[src/rtl/aes_pkg.sv]
// Shared AES output-path definitions: default widths, serializer FSM state
// type and lane-count helper.
package aes_pkg;

  localparam int AES_BLOCK_W = 128;
  localparam int AES_BYTE_W  = 8;

  typedef enum logic {
    IDLE = 1'b0,
    SEND = 1'b1
  } aes_state_e;

  function automatic int lane_count(input int block_w, input int lane_w);
    return block_w / lane_w;
  endfunction

endpackage

[src/rtl/aes_lane_sel.sv]
// Combinational lane selector: picks lane i_idx out of a block, counting
// lanes from the MSB end or the LSB end depending on MSB_FIRST.
module aes_lane_sel
  import aes_pkg::*;
#(
  parameter int BLOCK_W   = AES_BLOCK_W,
  parameter int LANE_W    = AES_BYTE_W,
  parameter bit MSB_FIRST = 1'b1
) (
  input  logic [BLOCK_W-1:0]                              i_block,
  input  logic [$clog2(lane_count(BLOCK_W, LANE_W))-1:0] i_idx,
  output logic [LANE_W-1:0]                               o_lane
);

  localparam int NLANES = lane_count(BLOCK_W, LANE_W);

  // Unrolled mux keeps every part-select constant, so no index arithmetic
  // can ever reach outside the block.
  always_comb begin
    o_lane = '0;
    for (int i = 0; i < NLANES; i++) begin
      if (int'(i_idx) == i) begin
        if (MSB_FIRST) o_lane = i_block[BLOCK_W-1-i*LANE_W -: LANE_W];
        else           o_lane = i_block[i*LANE_W +: LANE_W];
      end
    end
  end

endmodule

[src/rtl/aes_block_serializer.sv]
// Pops BLOCK_W-bit words from a first-word-fall-through FIFO and streams them
// as LANE_W-bit lanes over a valid/ready link, back-to-back with no bubbles.
module aes_block_serializer
  import aes_pkg::*;
#(
  parameter int BLOCK_W   = AES_BLOCK_W,
  parameter int LANE_W    = AES_BYTE_W,
  parameter bit MSB_FIRST = 1'b1
) (
  input  logic               clk,
  input  logic               rst_n,
  input  logic               en,
  input  logic [BLOCK_W-1:0] data,
  input  logic               empty,
  output logic               require,
  output logic               lane_valid,
  input  logic               lane_ready,
  output logic [LANE_W-1:0]  tx,
  output logic               sof,
  output logic               eof,
  output logic               lane_toggle,
  output logic               busy,
  output aes_state_e         dbg_state
);

  localparam int NLANES = lane_count(BLOCK_W, LANE_W);
  localparam int IDX_W  = $clog2(NLANES);
  localparam logic [IDX_W-1:0] LAST_IDX = IDX_W'(NLANES - 1);

  // Link handshake: a lane moves on a rising edge where en, lane_valid and
  // lane_ready are all high; tx/sof/eof hold while lane_valid waits on ready.
  aes_state_e          r_state;
  aes_state_e          w_state_nxt;
  logic [IDX_W-1:0]    r_idx;
  logic [IDX_W-1:0]    w_idx_nxt;
  logic [BLOCK_W-1:0]  r_block;
  logic                r_toggle;
  logic                w_pop;
  logic                w_xfer;
  logic                w_last;
  logic [LANE_W-1:0]   w_lane;

  aes_lane_sel #(
    .BLOCK_W  (BLOCK_W),
    .LANE_W   (LANE_W),
    .MSB_FIRST(MSB_FIRST)
  ) u_lane_sel (
    .i_block(r_block),
    .i_idx  (r_idx),
    .o_lane (w_lane)
  );

  assign w_last = (r_idx == LAST_IDX);
  assign w_xfer = en & lane_valid & lane_ready;

  always_comb begin
    w_state_nxt = r_state;
    w_idx_nxt   = r_idx;
    w_pop       = 1'b0;
    case (r_state)
      IDLE: begin
        if (en && !empty) begin
          w_pop       = 1'b1;
          w_idx_nxt   = '0;
          w_state_nxt = SEND;
        end
      end
      SEND: begin
        if (w_xfer) begin
          if (!w_last) begin
            w_idx_nxt = r_idx + 1'b1;
          end else if (!empty) begin
            // Refill on the last-lane transfer so the next block starts
            // immediately.
            w_pop     = 1'b1;
            w_idx_nxt = '0;
          end else begin
            w_state_nxt = IDLE;
          end
        end
      end
      default: w_state_nxt = IDLE;
    endcase
  end

  always_ff @(posedge clk or negedge rst_n) begin
    if (!rst_n) begin
      r_state  <= IDLE;
      r_idx    <= '0;
      r_block  <= '0;
      r_toggle <= 1'b0;
    end else begin
      r_state <= w_state_nxt;
      r_idx   <= w_idx_nxt;
      if (w_pop)  r_block  <= data;
      if (w_xfer) r_toggle <= ~r_toggle;
    end
  end

  // The pop is combinational from IDLE, so reset must mask it directly.
  assign require     = rst_n & w_pop;
  assign busy        = (r_state == SEND);
  assign lane_valid  = en & busy;
  assign tx          = busy ? w_lane : '0;
  assign sof         = lane_valid & (r_idx == '0);
  assign eof         = lane_valid & w_last;
  assign lane_toggle = r_toggle;
  assign dbg_state   = r_state;

endmodule

[config.mk]
export PLATFORM = ihp-sg13g2
export DESIGN_NAME = aes_block_serializer
export DESIGN_NICKNAME = d
export VERILOG_FILES = /design/src/rtl/aes_pkg.sv /design/src/rtl/aes_lane_sel.sv /design/src/rtl/aes_block_serializer.sv
export SDC_FILE = /design/constraint.sdc
export NUM_CORES = 1
export LEC_CHECK = 0
export ABC_CLOCK_PERIOD_IN_PS = 1500
export BUFFER_PORTS_ARGS = -buffer_cell sg13g2_buf_2
export CORE_MARGIN = 24
export CORE_UTILIZATION = 50
export DETAILED_ROUTE_END_ITERATION = 16
export GPL_TIMING_DRIVEN = 0
export PLACE_DENSITY = 0.85
export RECOVER_POWER = 50
export SYNTH_ARGS = -nofsm -noshare
export SYNTH_HDL_FRONTEND = slang
export SYNTH_SLANG_ARGS = --single-unit
export TNS_END_PERCENT = 5
[constraint.sdc]
create_clock -name clk -period 1.5 [get_ports clk]
set_input_delay 0.3 -clock clk [delete_from_list [all_inputs] [get_ports clk]]
set_output_delay 0.3 -clock clk [all_outputs]
set_load 0.01 [all_outputs]
# Word level (Yosys, flattened, before mapping)
# Index checks and enable logic that the tools add are counted.
# word_totals
output_inout_bits	15
word_cells	67
in_bits	133
regBits	134
# op_classes
eq_ne	19
reduce_logical	5
n_bitwise	8
addsub	1
n_mux	30
# op_table
op	n
$mux 8	17
$eq 4x4->1 const B	9
$eq 4x3->1 const B	4
$mux 4	4
$eq 4x2->1 const B	2
$logic_not 4->1	2
$pmux 4 s2	1
$and 1x1->1	6
$mux 1	6
$add 4x1->4 const B	1
$eq 4x1->1 const B	1
$pmux 1 s2	2
$ne 3x3->1 const B	1
$reduce_and 3->1	1
$ne 2x1->1 const B	1
$ne 2x2->1 const B	1
$not 1->1	2
$logic_and 1x1->1	1
$logic_not 1->1	1

# Logic depth before layout (Yosys ltp)
# Gate-level depths: netlist of the first run.
# depth
ltp_word	18
mapped_depth	9
depth_no_buf	5

# Hierarchy
# From an unflattened synthesis of the first run, not the netlist that was laid out.
# unflattened
hier_cells	518
area_unflattened_um2	12197.1
# by_module_without_submodules
module	seq_area_each_um2	cells_each	area_per_inst_um2	n_inst
aes_block_serializer	6564.5	324	9919.3	1
aes_lane_sel	0.0	194	2277.8	1

# Worst setup path before layout of the first run
# OpenSTA, ideal clock, no wires.
# synth_path
path_kind	register -> output
startpoint	register r_idx[1]
endpoint	output require
t_required_ps	1200
slack_ps	201
path_stages_with_launch	10
path_buffers	5
arrival_time_ps	999
path_cell_list	dfrbpq_1 > buf_8 > and2_1 > buf_8 > nand3_1 > a21o_1 > buf_4 > buf_8 > buf_16 > nor2_1
# synth_between
elab_chain_len	5
# synth_lines
item	line_no	rtl
from (decl)	aes_block_serializer.sv:34	logic [IDX_W-1:0] r_idx;
from (signal assigned)	aes_block_serializer.sv:94	r_idx <= w_idx_nxt;
$eq 4x4->1	aes_block_serializer.sv:53	assign w_last = (r_idx == LAST_IDX);
$mux 1	aes_block_serializer.sv:70	if (!w_last) begin
$mux 1	aes_block_serializer.sv:69	if (w_xfer) begin
$pmux 1 s2	aes_block_serializer.sv:60	case (r_state)
$and 1x1->1	aes_block_serializer.sv:101	assign require = rst_n & w_pop;
to (decl)	aes_block_serializer.sv:15	output logic require,
# No other way between the ends.

# Worst setup path in the final report of the first run
# layout_path
startpoint	register r_idx[1]
endpoint	output tx[2]
# layout_between
elab_chain_len	18
elab_cells_between_ends	33
classes_between	eq/ne (15); mux (17); reduce/logical (1)
# layout_lines
item	line_no	rtl
$logic_not 4->1	aes_lane_sel.sv:22	if (int'(i_idx) == i) begin
$mux 8 (15 in series)	aes_lane_sel.sv:22	
$mux 8 *	aes_lane_sel.sv:22	
$mux 8 *	aes_block_serializer.sv:104	assign tx = busy ? w_lane : '0;
to (decl)	aes_block_serializer.sv:18	output logic [LANE_W-1:0] tx,
# Mark *: on every way between the ends. The rest lies on a longest branch, timed or not.

==> qor.yml, run 1 <==
status: "finished, violations left"
violations: "max-fanout violations, negative setup slack"
port_buffers: 147
drtAntennaViolNets: 0
ys_ff_latch: 134
n_antenna_cell: 0
max_freq_mhz: 487.7
crit_type: "reg -> out"
rsz0062_at_grt: "yes"
final_nets: 954
cp-start-kind: "flip-flop"
drt-initial-drc-count: 624
cap_violations: 0
gp_congestion: 0.5752
postSynthCellCount: 528
finalPower_mw: 12.77
clock_latency_ns: 0.37
cp-end-kind: "output port"
ir_worst_vdd_uv: 16690
netlist_area_mm2: 0.01202
core_mm2: 0.02344
grt_pass1_vias: 5945
wl_um: 36800
max_slew_margin: 0.8775
avgSynthCellArea_um2: 22.77
power_density_mw_per_mm2: 768.8
worstPathArrival_ns: 1.75
final.period_utilization: 1.367
cts.sinks: 134
setup_viol_count_final: 11
cts_tree: "done"
n_fill_cell: 852
clockBufferDepth: 3
syn_nets: 661
ios: 148
grt_pass1_wl_um: 50730
grt_max_degree: 17
slew_viol_final: 0
yosysSeqAreaShare: 0.5461
drive_above_1_share: 0.3648
drv_fanout: 1
cts_htree_levels: 5
worstMarginPinSlew_ns: 0.3072
antenna_found_initial: 0
fp.dieW_um: 203.1
setup_ws_ns: -0.5504
drcViolationCount: 0
hold_class: "in -> reg"
required_ns: 1.20
tapCellCount: 0
grt_usage: 0.1132
areaGrowthSynthToFinish_pct: 38.15
fp.dieH_um: 203.1
initial_core_util: 0.5128
place_hpwl_um: 26150
dieArea_mm2: 0.04123
path_clk_slew_ns: 0.03
finalClockSkew_ns: 0.007501
clockRootBuffer: "buf_8"
critPathMaxFanout: 8
post-route-util: 0.7085
cellLeakagePower_nw: 625.7
reg2reg_slack_ns: 0.05
synth.distinct_cells: 27
num_vias: 5974
ctsHoldBuffers: 0
yosys_warnings: 1
grt-ovfl-total: 0
final-hold-violation-count: 0
numCtsBuffers: 49
dp.cells: 733
rows: 40
min_period_ns: 2.050
drt_first_pass_iters: 5
via_per_inst: 7.241
avgRoutedWirePerCell_um: 44.60
stdcell_count: 825
-- critical path, stage by stage (launching register included) --
cell	delay [ns]
dfrbpq_2	0.23
buf_1	0.11
buf_4	0.10
buf_8	0.10
nor3_1	0.18
a22oi_1	0.17
nor2_1	0.17
nor4_2	0.10
a21oi_2	0.09
buf_2	0.11
-- cell type report --
class	instances	area, um2	area share
plain buffers	37	972.5	0.05855
inverters	9	50.80	0.003059
flip-flops and latches	134	6568	0.3955
clock buffers	49	1504	0.09056
multi-input cells	345	4739	0.2853
repair buffers	245	2742	0.1651
clock inverters	6	32.66	0.001966
-- metal layers --
metal   track usage  vias up  routed length (um)
Metal5    0.0002516        -                 311
Metal4      0.02036       58                4260
Metal3       0.1731      491               15070
Metal2       0.2719     2792               17150
Metal1            -     2633                   -
-- synthesized netlist by cell type, drive strengths merged --
master  count  area share
and3        2      0.0021
nor4        2      0.0018
dfrbpq    134        0.55
mux2      147        0.22
o21ai      22       0.017
mux4        1      0.0032
nand3      33       0.025
nand2      12      0.0072
nor2       14      0.0088
buf        40       0.069
and2       10      0.0075
a22oi      29       0.026
a221oi      5      0.0060
a21o        6      0.0063
a21oi      25       0.019
inv         9      0.0041
nor2b      18       0.014
nand4       6      0.0054
xnor2       1      0.0012
nand2b      2      0.0015
nor3       10      0.0075
-- sequential cells by signal (all words and copies together) (netlist names) --
signal / flops
busy: 1
lane_toggle: 1
r_block: 128
r_idx: 4
-- placed cells by master, fill, tap and decap left out, types with 7 or more instances in the layout --
cell type,count
mux2_1,146
nor2_1,10
nand3_1,33
buf_16,43
nor2b_1,10
nor3_1,7
nand2_1,11
a21oi_2,13
o21ai_1,22
a22oi_1,29
inv_1,14
buf_8,50
nor2b_2,8
buf_4,9
a21oi_1,12
buf_2,163
dfrbpq_1,132
and2_1,9
buf_1,66
-- worst paths after layout --
path	startpoint	endpoint	cells after the start
max	r_idx[1]	tx[2]	9
min	data[121]	r_block[121]	2
max reg2reg	r_idx[1]	r_block[66]	9
min reg2reg	lane_toggle	lane_toggle	1
max in group asynchronous	rst_n	r_block[119]	6
min in group asynchronous	rst_n	r_block[59]	3
-- logic make-up (layout without fill, tap and decap cells) --
group	after synthesis	after routing	share of synthesized area
compound gates	87	87	0.07402
xor+xnor	1	1	0.001207
buf+inv	49	346	0.07290
flops	134	134	0.5461
mux	148	148	0.2250
simple gates	109	109	0.08075
-- power breakdown --
group | switching [mW] | total (mW) | internal, mW
combinational | 1.11 | 2.32 | 1.21
sequential | 0.303 | 5.95 | 5.65
clock | 1.33 | 4.50 | 3.17
-- through the flow --
stage	hold slack, ns	worst slack (ns)	cell area (um2)	TNS [ns]
6_report	0.1239	-0.5504	16610	-4.428
5_1_grt	0.08818	-0.5918	16610	-5.225
4_1_cts	0.09757	-0.3927	16150	-3.999
3_5_place_dp	0.2887	-0.8561	13780	-71.45
3_3_place_gp	0.2694	-0.7575	13360	-79.27
2_1_floorplan	0.2858	0.2011	12020	0
-- repair_timing --
item                       4_1_cts  5_1_grt
gates resized for setup        119       40
hold endpoints to repair         0        0
setup buffers                   23       17
pin swaps                       21       17
setup endpoints to repair      131      108
No activity file was read; power rests on OpenSTA's default activity.
==> run 2, diff against run 1 <==
--- a/config.mk
+++ b/config.mk
@@ -13,7 +13,7 @@
 export GPL_TIMING_DRIVEN = 0
 export PLACE_DENSITY = 0.85
 export RECOVER_POWER = 50
+export SLEW_MARGIN = 10
 export SYNTH_ARGS = -nofsm -noshare
 export SYNTH_HDL_FRONTEND = slang
 export SYNTH_SLANG_ARGS = --single-unit
-export TNS_END_PERCENT = 5
==> run 2 against run 1 <==
- the run still ends with max-fanout violations, negative setup slack unresolved
- via count rose by 4.3%
- wire length rose by 5.4%
- sequential power barely moved
- combinational power increased by 4%
- critical endpoint is now tx[5]
- die area unchanged
- critical path depth increased by 1
- worst hold slack got worse by 0.014 ns
- total power grew 1.1%
- non-clock buffer count increased by 9
==> qor.yml, run 2 (synthesis gave the netlist of run 1 again) <==
status: "finished, violations left"
violations: "max-fanout violations, negative setup slack"
crit_type: "reg -> out"
reg2reg_slack_ns: -0.06  # -0.11 ns
largest-register: "r_block"
power_density_mw_per_mm2: 763.1  # -0.74%
drt-initial-drc-count: 782  # +25%
core_mm2: 0.02344  # unchanged
num_vias: 6231  # +4.3%
path_buf_inv: 5  # +1
tapCellCount: 0  # unchanged
cp-start-kind: "flip-flop"
final_nets: 963  # +0.94%
final-hold-violation-count: 0  # unchanged
worstMarginPinSlew_ns: 0.3389  # +0.03164 ns
cts_tree: "done"
fp.dieH_um: 203.1  # unchanged
largest_registers: "r_block x128, r_idx x4"
r2r-start: "r_idx[1]"
ir_worst_vdd_uv: 13300  # -20%
ctsHoldBuffers: 0  # unchanged
final.period_utilization: 1.316  # -0.05076
post-route-util: 0.7220  # +0.01347
rsz0062_at_grt: "yes"
drt_first_pass_iters: 5  # unchanged
via_per_inst: 7.471  # +3.2%
drtAntennaViolNets: 0  # unchanged
fp.dieW_um: 203.1  # unchanged
grt_pass1_wl_um: 51700  # +1.9%
grt_pass1_vias: 6105  # +2.7%
cp_top_family: "compound AO/OA/AOI/OAI gates"
min_delay_worst_endpoint: "r_block[73]"
port_buffers: 147  # unchanged
critPathMaxStageDelay_ns: 0.19  # -0.04 ns
hold_class: "in -> reg"
final_common_cell: "buf_2"
setup_ws_ns: -0.4743  # +0.07615 ns
drive_above_1_share: 0.3753  # +0.01045
grt_max_degree: 17  # unchanged
whs_path_depth: 2  # unchanged
place_hpwl_um: 26150  # unchanged
cap_violations: 0  # unchanged
r2r_cells: 12  # +3
clockBufferDepth: 3  # unchanged
worstPathArrival_ns: 1.67  # -0.08 ns
required_ns: 1.20  # about the same
cellLeakagePower_nw: 613.2  # -2.0%
dieArea_mm2: 0.04123  # unchanged
final_cell_mix: "buf_2, mux2_1, dfrbpq_1, buf_1, buf_8"
rr_endpoint: "r_block[35]"
cts.sinks: 134  # unchanged
hp-start: "data[73]"
clockRootBuffer: "buf_8"
initial_core_util: 0.5128  # unchanged
slew_viol_final: 0  # unchanged
rows: 40  # unchanged
n_antenna_cell: 0  # unchanged
path_clk_slew_ns: 0.03  # about the same
grt-ovfl-total: 0  # unchanged
grt_usage: 0.1158  # +0.002636
ios: 148  # unchanged
wl_um: 38790  # +5.4%
cts_htree_levels: 5  # unchanged
finalClockSkew_ns: 0.02376  # +0.01626 ns
setup_viol_count_final: 79  # +68
areaGrowthSynthToFinish_pct: 40.78
cp_slowest_cell: "dfrbpq_2"
drv_fanout: 1  # unchanged
largest_reg_flops: 128  # unchanged
numCtsBuffers: 49  # unchanged
avgRoutedWirePerCell_um: 46.51  # +4.3%
max_freq_mhz: 506.5  # +3.9%
worstPathCellList: "buf_8, buf_16, buf_16, nor2b_2, buf_1, a22oi_1, o21ai_1, o21ai_1, a21oi_2, buf_2"
gp_congestion: 0.5752  # unchanged
drcViolationCount: 0  # unchanged
antenna_found_initial: 0  # unchanged
cp-end-kind: "output port"
clock_latency_ns: 0.38  # about the same
max_slew_margin: 0.8649  # -0.01262
min_period_ns: 1.974  # -0.07615 ns
critPathMaxFanout: 8  # unchanged
dp_slack_ns: -0.8561  # unchanged
run 2: changes by cell type in the layout (fill, tap and decap cells not counted), sizes merged:
cell / delta
buf: +9
run 2: worst max-delay path by stage:
stage,start,to,slack [ns],depth (start not counted)
2_1_floorplan,r_idx[1],require,0.20,9
3_3_place_gp,rst_n,require,-0.76,4
3_5_place_dp,r_idx[1],r_block[34],-0.86,12
4_1_cts,r_idx[1],require,-0.39,12
5_1_grt,r_idx[1],tx[5],-0.54,10
6_report,r_idx[1],tx[5],-0.47,10
run 2: timing repair:
item	4_1_cts	5_1_grt
resized for setup	127	63
endpoints found under the setup margin	131	114
pin swaps	24	34
endpoints found under the hold margin	0	0
setup buffers	29	22
run 2: power by group:
group	switching [mW]	internal [mW]	total [mW]
clock	1.37	3.17	4.55
combinational	1.17	1.25	2.42
sequential	0.303	5.65	5.95
total	2.85	10.1	12.9
run 2: worst register-to-register path, stage delays in order, from the launching register on:
cell,delay (ns)
dfrbpq_2,0.19
buf_8,0.08
buf_2,0.08
and2_1,0.12
nand3_1,0.12
a21o_1,0.17
buf_8,0.10
buf_8,0.08
buf_16,0.08
buf_16,0.10
buf_16,0.09
buf_16,0.08
mux2_1,0.15
run 2: routing by layer:
layer   global-route usage  wire [um]  vias to the layer above
Metal1                   -          -                     2649
Metal2              0.2808      18310                     2958
Metal3              0.1765      15520                      565
Metal4             0.01898       4547                       59
Metal5           0.0003354        410                        -
run 2: metrics by stage:
step / hold WS, ns / total power [mW] / TNS [ns] / area, um2 / instances
after global routing: 0.04697 / 13.22 / -7.403 / 16920 / 834
after global placement: 0.2694 / 7.514 / -79.27 / 13360 / 675
after CTS: 0.09757 / 12.48 / -3.810 / 16260 / 816
after detailed placement: 0.2887 / 7.635 / -71.45 / 13780 / 733
after floorplan: 0.2858 / 6.837 / 0 / 12020 / 528
final: 0.1099 / 12.92 / -5.283 / 16920 / 834
run 2: layout make-up:
cell class,instances,area [um2]
Clock buffer,49,1504
Buffer,37,978.0
Clock inverter,6,32.66
Sequential cell,134,6570
Timing Repair Buffer,254,3045
Inverter,9,56.25
Fill cell,835,6517
Multi-Input combinational cell,345,4739
==> run 3, diff against run 2 <==
--- a/config.mk
+++ b/config.mk
@@ -5,6 +5,7 @@
 export SDC_FILE = /design/constraint.sdc
 export NUM_CORES = 1
 export LEC_CHECK = 0
+export ABC_AREA = 1
 export ABC_CLOCK_PERIOD_IN_PS = 1500
 export BUFFER_PORTS_ARGS = -buffer_cell sg13g2_buf_2
 export CORE_MARGIN = 24
@@ -12,7 +13,7 @@
 export DETAILED_ROUTE_END_ITERATION = 16
 export GPL_TIMING_DRIVEN = 0
 export PLACE_DENSITY = 0.85
-export RECOVER_POWER = 50
+export RECOVER_POWER = 100
 export SLEW_MARGIN = 10
 export SYNTH_ARGS = -nofsm -noshare
 export SYNTH_HDL_FRONTEND = slang
==> run 3 against run 2 <==
- the flow still finishes with violations (max-fanout violations, negative setup slack)
- flip-flop and latch count is the same
- maximum frequency grew 0.50%
- synthesized area shrank 0.33%
- worst hold slack improved by 0.0055 ns
- clock power about the same
- setup slack gained 0.0098 ns
- critical path depth grew 2
- via count rose by 6.8%
==> qor.yml, run 3 <==
violations: "max-fanout violations, negative setup slack"
drtAntennaViolNets: 0  # unchanged
ir_worst_vdd_uv: 38620  # +190%
core_mm2: 0.02337  # -0.31%
status: "finished, violations left"
final_nets: 1068  # +11%
stdcell_area_mm2: 0.01735  # +2.5%
worstPathArrival_ns: 1.66  # about the same
clockRootBuffer: "buf_8"
synth_common_cells: "nand2_1, dfrbpq_1, mux2_1, nand3_1, nor2_1"
n_antenna_cell: 0  # unchanged
worstMarginPinSlew_ns: 0.2905  # -0.04840 ns
cts_htree_levels: 5  # unchanged
avgSynthCellArea_um2: 19.68  # -14%
drv_fanout: 1  # unchanged
slew_viol_final: 0  # unchanged
final-hold-violation-count: 0  # unchanged
fp.dieW_um: 202.8  # -0.13%
startpoint: "r_idx[0]"
drt-initial-drc-count: 711  # -9.1%
ys_ff_latch: 134  # unchanged
yosysSeqAreaShare: 0.5479  # +0.001771
yosys_warnings: 1  # unchanged
wl_metal3_um: 16570  # +6.7%
port_buffers: 147  # unchanged
grt_max_degree: 17  # unchanged
gp_congestion: 0.5436  # -5.5%
syn_nets: 742  # +12%
numCtsBuffers: 49  # unchanged
reg2reg_slack_ns: -0.23  # -0.17 ns
hold_class: "in -> reg"
rows: 40  # unchanged
cts_tree: "done"
grt_pass1_vias: 6192  # +1.4%
synth_xor_area_frac: 0.001211  # +0.000003916
fp.dieH_um: 202.8  # -0.13%
max_slew_margin: 0.8842  # +0.01930
postSynthCellCount: 609  # +15%
required_ns: 1.20  # about the same
cp-end-kind: "output port"
place_area_mm2: 0.01369  # -0.61%
final_cell_mix: "buf_2, dfrbpq_1, mux2_1, nand2_1, nand3_1"
synth.most_common_cell: "nand2_1"
synth_comb_area_leader: "simple AND/OR/NAND/NOR gates"
dp.cells: 808  # +10%
netlist_area_mm2: 0.01198  # -0.33%
largest_registers: "r_block x128, r_idx x4"
r2r-start: "r_idx[0]"
avgRoutedWirePerCell_um: 43.74  # -6.0%
netlist.area_leader.share: 0.5479  # +0.001771
stdcell_count: 939  # +13%
cts.sinks: 134  # unchanged
largest-register: "r_block"
via_per_inst: 7.084  # -5.2%
critPathMaxFanout: 6  # -2
ctsHoldBuffers: 0  # unchanged
cp-start-kind: "flip-flop"
place_hpwl_um: 24000  # -8.2%
rsz0062_at_grt: "yes"
grt_usage: 0.1111  # -0.004665
synth_ff_type: "dfrbpq_1"
ys_top_cells_by_area: "dfrbpq_1, mux2_1, nand2_1, nand3_1, nor2_1"
setup_viol_count_final: 115  # +46%
antenna_found_initial: 0  # unchanged
final.period_utilization: 1.310  # -0.006549
finalClockSkew_ns: 0.008174  # -0.01558 ns
final_common_cell: "buf_2"
clockBufferDepth: 3  # unchanged
power_density_mw_per_mm2: 849.3  # +11%
synth-compound-area-share: 0.003934  # -0.07008
synth.largest_area_cell: "dfrbpq_1"
r2r_cells: 15  # +3
cap_violations: 0  # unchanged
clock_latency_ns: 0.37  # about the same
wl_um: 41070  # +5.9%
crit_type: "reg -> out"
min_period_ns: 1.964  # -0.009824 ns
crit_end: "tx[2]"
grt_pass1_wl_um: 49830  # -3.6%
synth.distinct_cells: 21  # -22%
rr_endpoint: "r_block[16]"
drt_first_pass_iters: 5  # unchanged
finalPower_mw: 14.74  # +14%
grt-ovfl-total: 0  # unchanged
max_freq_mhz: 509.0  # +0.50%
drive_above_1_share: 0.3876  # +0.01235
synthMuxAreaShare: 0.1938  # -0.03122
wl_metal2_um: 18890  # +3.1%
drcViolationCount: 0  # unchanged
tapCellCount: 0  # unchanged
initial_core_util: 0.5127  # about the same
dr_wl_metal4_um: 5542  # +22%
largest_reg_flops: 128  # unchanged
dieArea_mm2: 0.04113  # -0.25%
num_vias: 6652  # +6.8%
path_clk_slew_ns: 0.03  # about the same
setup_ws_ns: -0.4644  # +0.009824 ns
cellLeakagePower_nw: 596.2  # -2.8%
synth-simple-area-share: 0.1984  # +0.1176
ios: 148  # unchanged
areaGrowthSynthToFinish_pct: 44.84
## run 3: cell count changes after synthesis, sizes merged, moves of 5 or more
cell,change
nor3,-8
nand3,+54
nor2b,-14
nor2,+49
a221oi,-5
mux2,-19
o21ai,-19
a22oi,-28
buf,-7
and2,-9
a21o,-6
nand2,+127
nand4,-6
a21oi,-24
## run 3: worst min path at each step
stage                     start            to  slack, ns  depth (start not counted)
global route           data[17]   r_block[17]       0.06                          2
global placement    lane_toggle   lane_toggle       0.27                          1
detailed placement  lane_toggle   lane_toggle       0.27                          1
CTS                   data[121]  r_block[121]        0.1                          2
floorplan           lane_toggle   lane_toggle       0.28                          1
finish                data[121]  r_block[121]       0.12                          2
## run 3: worst max-delay path, cell delays in order, from the launching register on
cell	delay [ns]
dfrbpq_1	0.19
buf_8	0.10
nand2_2	0.05
buf_4	0.13
nor2_2	0.05
buf_1	0.10
nand2_1	0.05
nand2_1	0.12
nor2_1	0.17
nand2_2	0.11
nor2_2	0.09
nor2_2	0.04
buf_2	0.09
## run 3: metrics by stage
stage,TNS [ns],worst slack [ns],utilization,hold WS (ns)
finish,-19.37,-0.4644,0.7426,0.1155
global route,-26.17,-0.5813,0.7426,0.05594
CTS,-2.831,-0.3583,0.6899,0.09928
detailed placement,-55.31,-0.7129,0.5859,0.2709
global placement,-84.85,-0.8126,0.5698,0.2683
floorplan,0,0.2225,-,0.2812
## run 3: area by class of cell
type	count	area, um2
plain buffers	29	776.6
clock inverters	6	32.66
repair buffers	279	3384
multi-input cells	431	5000
fillers	797	6015
clock buffers	49	1504
inverters	11	87.09
flip-flops and latches	134	6570
## run 3: report_power, final
group          internal, mW  switching (mW)
registers              6.29           0.493
logic                  1.70            1.68
clock network          3.17            1.41
## run 3: cell families after synthesis
family	Yosys count
flip-flops	134
multiplexers	128
AND/OR/NAND/NOR	297
buffers and inverters	44
XOR/XNOR	1
AO/OA/AOI/OAI	5
## run 3: routing by layer
layer | share of wire | track usage
Metal5 | 0.0018 | 0
Metal4 | 0.13 | 0.01951
Metal3 | 0.40 | 0.1662
Metal2 | 0.46 | 0.2728
## run 3: what timing repair did
action                     CTS  global route
setup endpoints to repair  130            99
setup buffers               35            49
gates cloned                 0             0
pin swaps                   41            41
gates resized for setup    124            98
